$ cat config.mk
export PLATFORM = asap7
export DESIGN_NAME = traffic_light_ctrl
export DESIGN_NICKNAME = d
export VERILOG_FILES = /design/src/rtl/traffic_light_ctrl.sv
export SDC_FILE = /design/constraint.sdc
export NUM_CORES = 1
export LEC_CHECK = 0
export ABC_AREA = 0
export BUFFER_PORTS_ARGS = -buffer_cell BUFx2_ASAP7_75t_R
export CORE_MARGIN = 0.5
export CORE_UTILIZATION = 40
export CORNER = WC
export DETAILED_ROUTE_END_ITERATION = 16
export PLACE_DENSITY = 0.67
export SETUP_SLACK_MARGIN = 40.0
export SYNTH_ARGS = -nofsm -noshare
export SYNTH_HDL_FRONTEND = slang
export SYNTH_SLANG_ARGS = --single-unit
$ cat constraint.sdc
# times in ps, capacitances in fF
create_clock -name clk -period 911 [get_ports clk]
set_clock_uncertainty 15 [all_clocks]
set_input_delay 182.2 -clock clk [delete_from_list [all_inputs] [get_ports clk]]
set_output_delay 182.2 -clock clk [all_outputs]
set_load 2 [all_outputs]
$ cat src/rtl/traffic_light_ctrl.sv
// Two-road (NS/EW) traffic signal controller.
// Tick-timed green/yellow/all-red phases, latched pedestrian requests that
// shorten the opposing green and light the walk lamp, and a night flash mode
// entered from the all-red clearance interval.
module traffic_light_ctrl #(
  parameter int GREEN_TICKS  = 5,
  parameter int YELLOW_TICKS = 2,
  parameter int ALLRED_TICKS = 1,
  parameter int MIN_GREEN    = 2,
  parameter int CNT_W        = 4
) (
  input  logic       clk,
  input  logic       rst,
  input  logic       tick,
  input  logic       ped_ns_req,
  input  logic       ped_ew_req,
  input  logic       flash_en,
  output logic       ns_g,
  output logic       ns_y,
  output logic       ns_r,
  output logic       ew_g,
  output logic       ew_y,
  output logic       ew_r,
  output logic       walk_ns,
  output logic       walk_ew,
  output logic [2:0] state_o
);

  typedef enum logic [2:0] {
    NS_G  = 3'd0,
    NS_Y  = 3'd1,
    AR1   = 3'd2,
    EW_G  = 3'd3,
    EW_Y  = 3'd4,
    AR2   = 3'd5,
    FLASH = 3'd6,
    ILL   = 3'd7
  } state_t;

  // Last counter value of each phase (counter runs 0..N-1 within a phase).
  localparam logic [CNT_W-1:0] G_LAST  = CNT_W'(GREEN_TICKS - 1);
  localparam logic [CNT_W-1:0] Y_LAST  = CNT_W'(YELLOW_TICKS - 1);
  localparam logic [CNT_W-1:0] AR_LAST = CNT_W'(ALLRED_TICKS - 1);
  localparam logic [CNT_W-1:0] MG_LAST = CNT_W'(MIN_GREEN - 1);

  state_t           state;
  state_t           state_nx;
  logic [CNT_W-1:0] cnt;
  logic             ns_pend;
  logic             ew_pend;
  logic             flash_ph;
  logic             phase_end;
  logic             enter_ns_g;
  logic             enter_ew_g;

  // Next-state selection: phase end condition per state, advanced only on tick.
  always_comb begin
    state_nx  = state;
    phase_end = 1'b0;
    case (state)
      NS_G:       phase_end = (cnt == G_LAST) || (ew_pend && (cnt >= MG_LAST));
      EW_G:       phase_end = (cnt == G_LAST) || (ns_pend && (cnt >= MG_LAST));
      NS_Y, EW_Y: phase_end = (cnt == Y_LAST);
      AR1, AR2:   phase_end = (cnt == AR_LAST);
      FLASH:      phase_end = !flash_en;
      default:    phase_end = 1'b1;
    endcase
    if (state == ILL) begin
      // The illegal code is left immediately, tick or not, via a clearance phase.
      state_nx = AR2;
    end else if (tick && phase_end) begin
      case (state)
        NS_G:    state_nx = NS_Y;
        NS_Y:    state_nx = AR1;
        AR1:     state_nx = flash_en ? FLASH : EW_G;
        EW_G:    state_nx = EW_Y;
        EW_Y:    state_nx = AR2;
        AR2:     state_nx = flash_en ? FLASH : NS_G;
        FLASH:   state_nx = AR2;
        default: state_nx = AR2;
      endcase
    end
  end

  assign enter_ns_g = (state_nx == NS_G) && (state != NS_G);
  assign enter_ew_g = (state_nx == EW_G) && (state != EW_G);

  // State, phase counter, pedestrian latches, walk lamps and flash phase.
  always_ff @(posedge clk) begin
    if (rst) begin
      state    <= NS_G;
      cnt      <= '0;
      ns_pend  <= 1'b0;
      ew_pend  <= 1'b0;
      walk_ns  <= 1'b0;
      walk_ew  <= 1'b0;
      flash_ph <= 1'b0;
    end else begin
      state <= state_nx;

      if (state_nx != state) begin
        cnt <= '0;
      end else if (tick && (state != FLASH)) begin
        cnt <= cnt + 1'b1;
      end

      // Requests are dropped in flash mode; the edge entering a road's green
      // consumes both the latched request and any request present on that edge.
      if (state_nx == FLASH) begin
        ns_pend <= 1'b0;
        ew_pend <= 1'b0;
      end else if (state != FLASH) begin
        ns_pend <= enter_ns_g ? 1'b0 : (ns_pend | ped_ns_req);
        ew_pend <= enter_ew_g ? 1'b0 : (ew_pend | ped_ew_req);
      end

      if (enter_ns_g) begin
        walk_ns <= ns_pend | ped_ns_req;
      end else if (state_nx != NS_G) begin
        walk_ns <= 1'b0;
      end

      if (enter_ew_g) begin
        walk_ew <= ew_pend | ped_ew_req;
      end else if (state_nx != EW_G) begin
        walk_ew <= 1'b0;
      end

      if ((state_nx == FLASH) && (state != FLASH)) begin
        flash_ph <= 1'b0;
      end else if ((state == FLASH) && tick) begin
        flash_ph <= ~flash_ph;
      end
    end
  end

  // Lamp decode from the registered state; every non-flash state lights one lamp per road.
  always_comb begin
    ns_g = 1'b0;
    ns_y = 1'b0;
    ns_r = 1'b0;
    ew_g = 1'b0;
    ew_y = 1'b0;
    ew_r = 1'b0;
    case (state)
      NS_G: begin
        ns_g = 1'b1;
        ew_r = 1'b1;
      end
      NS_Y: begin
        ns_y = 1'b1;
        ew_r = 1'b1;
      end
      EW_G: begin
        ns_r = 1'b1;
        ew_g = 1'b1;
      end
      EW_Y: begin
        ns_r = 1'b1;
        ew_y = 1'b1;
      end
      FLASH: begin
        ns_y = flash_ph;
        ew_r = flash_ph;
      end
      default: begin
        ns_r = 1'b1;
        ew_r = 1'b1;
      end
    endcase
  end

  assign state_o = state;

endmodule

==> flow_metrics.env, run 1 <==
export IMPL_outcome="complete, no violations"
export IMPL_worstSetupPathType="reg2out"
export IMPL_yosys_register_bits=12
export IMPL_n_antenna_cell=0
export IMPL_min_path_type="reg2reg"
export IMPL_io_pins=17
export IMPL_synthCells=121
export IMPL_firstDrtPassIters=2
export IMPL_cp_slowest_stage_delay_ps=168
export IMPL_grt_usage_pct=7.12
export IMPL_hold_violations=0
export IMPL_vias=1092
export IMPL_final_seq_area_um2=3.50
export IMPL_crit_chain="NOR2x1 > NAND2x1 > AND2x2 > BUFx2"
export IMPL_ir_worst_vdd_v=0.00213
export IMPL_place_congestion=0.476
export IMPL_routed_wl_um=264
export IMPL_yosysWarnings=1
export IMPL_place_ws_ps=319
export IMPL_synth_cell_types=30
export IMPL_cp_arrival_ps=447
export IMPL_maxCapViolations=0
export IMPL_synth_area_um2=14.0
export IMPL_fmax_mhz=1550
export IMPL_multiInputGateArea_um2=8.88
export IMPL_worst_pin_slew_ps=209
export IMPL_tritoncts="done"
export IMPL_coreArea_um2=33.1
export IMPL_start_util_pct=42.4
export IMPL_slowest_stage="DFFHQNx1"
export IMPL_synth_seq_area_share_pct=25.0
export IMPL_crit_path_max_fanout=17
export IMPL_grt_max_degree=18
export IMPL_clockBufferDepth=2
export IMPL_worst_setup_path_end_kind="output pin"
export IMPL_ctsHtreeMaxLevel=1
export IMPL_dp_hpwl_um=203
export IMPL_grt_pass1_vias=1058
export IMPL_syn_nets=127
export IMPL_startpoint="state_o[1]"
export IMPL_setup_violations=0
export IMPL_io_buffer_count=16
export IMPL_drive_above_1_share_pct=37.9
export IMPL_period_share_pct=70.7
export IMPL_row_count=21
export IMPL_die_h_um=6.92
export IMPL_numCtsBuffers=3
export IMPL_synth_main_ff_cell="DFFHQNx1"
export IMPL_drt_initial_drc_count=24
export IMPL_async_flop_share_pct=0
export IMPL_reg2reg_from="state_o[1]"
export IMPL_reg2reg_slack_ps=315
export IMPL_cts_setup_buffers=0
export IMPL_setup_slack_ps=267
export IMPL_cts_root_buf="BUFx2"
export IMPL_insertion_delay_ps=61
export IMPL_ctsResizeCount=0
export IMPL_dieArea_um2=47.9
export IMPL_rr_worst_depth=7
export IMPL_clk_transition_reported_paths_ps=35
export IMPL_post_drt_wl_per_cell_um=1.52
export IMPL_fin_crit_ps=644
export IMPL_cts_sinks=12
export IMPL_stdcell_area_um2=15.7
export IMPL_die_x_um=6.92
export IMPL_p_leak_nw=205
export IMPL_vias_per_cell=6.28
export IMPL_tns_ps=0
export IMPL_grt_setup_unrepaired="false"
export IMPL_regToRegEndpoint="cnt[2]"
export IMPL_postSynthAreaPerCell_um2=0.116
export IMPL_slew_headroom_pct=34.6
export IMPL_placed_cell_area_um2=15.5
export IMPL_critPathLaunchType="flip-flop"
export IMPL_critical_path_required_ps=714
export IMPL_fin_nets=140
export IMPL_finalMaxSlewViolations=0
export IMPL_holdBufCountCts=0
export IMPL_drc_errors=0
export IMPL_grt_overflow=0
export IMPL_pwr_density_cell_nw_per_um2=3920
export IMPL_grt_pass1_wl_um=444
export IMPL_postRouteAntennaNets=0
export IMPL_fill_cells=194
export IMPL_area_growth_pct=12.4
export IMPL_worstSetupEndpoint="ns_r"
metal layers:
layer | routed length [um] | track usage [%] | part of all wire (%) | vias to the layer above
M3 | 133 | 14.9 | 50 | 58
M4 | 18 | 1.82 | 6.8 | 9
M2 | 105 | 15.4 | 40 | 574
M1 | - | - | - | 451
M6 | 0 | 0 | 0 | 0
M7 | 0 | 0 | 0 | -
M5 | 6 | 2.52 | 2.3 | 0
how the worst min path moves through the flow:
stage	slack, ps	startpoint	depth (start not counted)	endpoint
final	75	ew_pend	1	ew_pend
after global routing	80	ew_pend	1	ew_pend
after CTS	75	ew_pend	1	ew_pend
after global placement	74	ew_pend	1	ew_pend
after detailed placement	74	ew_pend	1	ew_pend
after floorplan	70	ew_pend	1	ew_pend
per-stage QoR:
step                cells  hold slack [ps]  power (mW)  util (%)
CTS                   174             75.3      0.0618      47.6
detailed placement    171             74.0      0.0555      47.0
global route          174             80.2      0.0639      47.6
global placement      171             73.6      0.0555      47.0
floorplan             121             69.8      0.0532         -
finish                174             74.6      0.0618      47.6
synth_stat cells, types with 2 or more instances:
cell	count	area [um2]
AND2x2	6	0.525
AND3x1	13	1.14
AND4x1	2	0.204
AND4x2	3	0.350
AO21x1	7	0.612
AO32x1	2	0.233
BUFx2	4	0.292
BUFx6f	4	0.583
DFFHQNx1	12	3.50
INVx1	12	0.525
INVx2	4	0.233
NAND2x1	8	0.700
NOR2x1	7	0.612
NOR3x1	2	0.321
OA211x2	5	0.583
OA21x2	7	0.714
OAI21x1	3	0.350
OR3x1	7	0.612
OR5x1	2	0.233
cells in the final DEF (no fill, tap or decap):
cell       n
AND2x2     6
AND3x1    13
OR5x1      2
XOR2x2     1
INVx1     12
OA211x2    5
AOI22x1    1
NAND2x1    8
OAI21x1    3
AND4x1     2
OR3x1      7
BUFx2     19
DFFHQNx1  12
OAI22x1    1
OR5x2      1
AND5x1     1
OR4x1      1
NOR2x1     7
AOI221x1   1
OA21x2     7
OA22x2     1
AO211x2    1
NOR3x1     2
AO21x1     7
AND2x4     1
INVx2      4
AO32x1     2
AND4x2     3
XNOR2x2    1
report_power, final:
group / internal, mW / leakage [nW] / total, mW / switching, mW
Combinational: 0.0178 / 170 / 0.0347 / 0.0167
Sequential: 0.0161 / 31.8 / 0.0205 / 0.00436
Clock: 0.00264 / 2.83 / 0.00655 / 0.00390
worst max-delay path, delay by kind of cell, from the launching register on:
family                 cells  cell delay (ps)
buffers and inverters      1               31
flip-flops                 1              168
AND/OR/NAND/NOR            3              183
registers in the layout (all words and copies together) (netlist names):
name / flops
cnt: 4
state_o: 3
ew_pend: 1
flash_ph: 1
ns_pend: 1
walk_ew: 1
walk_ns: 1
cell type report:
cell class / instances / area share [%]
multi-input combinational: 85 / 56.4
sequential: 12 / 22.2
tap: 42 / 7.78
timing repair buffer: 16 / 7.41
inverter: 16 / 4.81
clock buffer: 3 / 1.39
logic make-up after synthesis:
| family | count (synthesis) | share of synthesized area, % |
|---|---|---|
| flops | 12 | 25.0 |
| simple gates | 54 | 37.0 |
| compound gates | 29 | 24.0 |
| buf+inv | 24 | 11.7 |
| xor+xnor | 2 | 2.29 |
No activity file was read; power rests on OpenSTA's default activity.
==> run 2, diff against run 1 <==
Clock period 911 ps to 627 ps, I/O delays scaled along.
==> run 2 against run 1 <==
  * Register-to-register slack got worse by 250 ps
  * Largest power group unchanged
  * Largest cell class unchanged
  * Count of clock-buffer cells in the layout did not move
  * Sequential share of layout area fell by 0.40 points
  * Sequential cell count did not move
  * Via count rose by 3.8%
  * Critical path type is now reg2reg
  * Global-route usage rose by 0.33 points
  * Highest routed layer unchanged
  * Clock power rose by 40%
==> flow_metrics.env, run 2 (synthesis gave the netlist of run 1 again) <==
export IMPL_outcome="complete, no violations"
export IMPL_die_x_um=6.92
export IMPL_io_pins=17
export IMPL_grt_max_degree=12
export IMPL_critPathLaunchType="flip-flop"
export IMPL_die_h_um=6.92
export IMPL_cts_sinks=12
export IMPL_row_count=21
export IMPL_postRouteAntennaNets=0
export IMPL_drc_errors=0
export IMPL_grt_usage_pct=7.45
export IMPL_cts_setup_buffers=0
export IMPL_min_path_type="in2reg"
export IMPL_dp_hpwl_um=210
export IMPL_coreArea_um2=33.1
export IMPL_fmax_mhz=1780
export IMPL_worstSetupPathType="reg2reg"
export IMPL_io_buffer_count=16
export IMPL_grt_pass1_wl_um=466
export IMPL_ctsResizeCount=0
export IMPL_holdBufCountCts=0
export IMPL_numCtsBuffers=3
export IMPL_worst_pin_slew_ps=113
export IMPL_worst_setup_path_end_kind="flip-flop"
export IMPL_clockBufferDepth=2
export IMPL_ctsHtreeMaxLevel=1
export IMPL_routed_wl_um=267
export IMPL_regMostFlops="cnt"
export IMPL_placed_cell_area_um2=15.8
export IMPL_n_antenna_cell=0
export IMPL_p_total_uw=90.0
export IMPL_start_util_pct=42.4
export IMPL_grt_overflow=0
export IMPL_crit_path_max_fanout=10
export IMPL_hold_depth=2
export IMPL_regToRegEndpoint="ns_pend"
export IMPL_fin_nets=144
export IMPL_final_cell_mix="23 x BUFx2, 13 x AND3x1, 12 x INVx1, 12 x DFFHQNx1, 8 x NAND2x1"
export IMPL_critical_path_required_ps=651
export IMPL_place_congestion=0.490
export IMPL_stdcell_area_um2=16.0
export IMPL_hold_violations=0
export IMPL_reg2reg_slack_ps=65
export IMPL_grt_setup_unrepaired="false"
export IMPL_place_ws_ps=69.8
export IMPL_area_growth_pct=14.5
export IMPL_hold_start="rst"
export IMPL_p_leak_nw=210
export IMPL_fin_crit_ps=562
export IMPL_largest_register_ffs=4
export IMPL_cts_root_buf="BUFx2"
export IMPL_drt_initial_drc_count=39
export IMPL_setup_violations=0
export IMPL_setup_slack_ps=64.6
export IMPL_firstDrtPassIters=3
export IMPL_pwr_density_cell_nw_per_um2=5610
export IMPL_tns_ps=0
export IMPL_post_drt_wl_per_cell_um=1.50
export IMPL_slew_headroom_pct=64.6
export IMPL_vias=1134
export IMPL_reg2reg_from="state_o[0]"
export IMPL_vias_per_cell=6.37
export IMPL_cp_arrival_ps=586
export IMPL_final_common_cell="BUFx2"
export IMPL_dieArea_um2=47.9
export IMPL_grt_pass1_vias=1073
export IMPL_tritoncts="done"
export IMPL_insertion_delay_ps=59
export IMPL_finalMaxSlewViolations=0
export IMPL_drive_above_1_share_pct=39.7
export IMPL_fill_cells=176
export IMPL_clk_transition_reported_paths_ps=32
export IMPL_maxCapViolations=0
export IMPL_ir_worst_vdd_v=0.00288
export IMPL_period_share_pct=89.7
export IMPL_holdPathEnd="ew_pend"
export IMPL_rr_worst_depth=8
[run 2: critical path, cell delays in order, from the launching register on]
cell      delay [ps]
DFFHQNx1         114
BUFx2             67
INVx2             26
AND5x1            63
AO21x1            55
OA211x2           56
AO211x2           50
OR5x1             43
AND4x2            51
[run 2: final cells by class]
class                           instances  area (um2)  share of cell area, %
Inverter                               16       0.758                   4.73
Tap cell                               42        1.22                   7.64
Multi-Input combinational cell         85        8.88                   55.4
Timing Repair Buffer                   20        1.46                   9.09
Sequential cell                        12        3.50                   21.8
Clock buffer                            3       0.219                   1.36
[run 2: how the worst max path moves through the flow]
stage,startpoint,to,cells past startpoint
2_1_floorplan,cnt[1],ns_pend,8
3_3_place_gp,state_o[0],cnt[2],8
3_5_place_dp,state_o[0],cnt[2],8
4_1_cts,state_o[0],cnt[2],8
5_1_grt,state_o[0],cnt[2],8
6_report,state_o[0],ns_pend,8
[run 2: metal layers]
| metal | track usage, % | vias to the layer above | routed length [um] |
|---|---|---|---|
| M4 | 1.47 | 10 | 27 |
| M2 | 17.9 | 592 | 105 |
| M3 | 14.2 | 73 | 125 |
| M7 | 0 | - | 0 |
| M1 | - | 459 | - |
| M6 | 0 | 0 | 0 |
| M5 | 2.88 | 0 | 8 |
[run 2: report_power, final]
part           internal, mW  total, mW  switching, mW  leakage [nW]
Clock               0.00384    0.00915        0.00531          2.83
Combinational        0.0263     0.0538         0.0273           176
Sequential           0.0235     0.0271        0.00362          31.8
[run 2: through the flow]
stage                     hold WS (ps)  util [%]  instances
after CTS                         69.1      48.5        178
after global routing              68.0      48.5        178
after floorplan                   69.8         -        121
after detailed placement          74.8      47.8        175
final                             70.5      48.5        178
after global placement            74.9      47.8        175
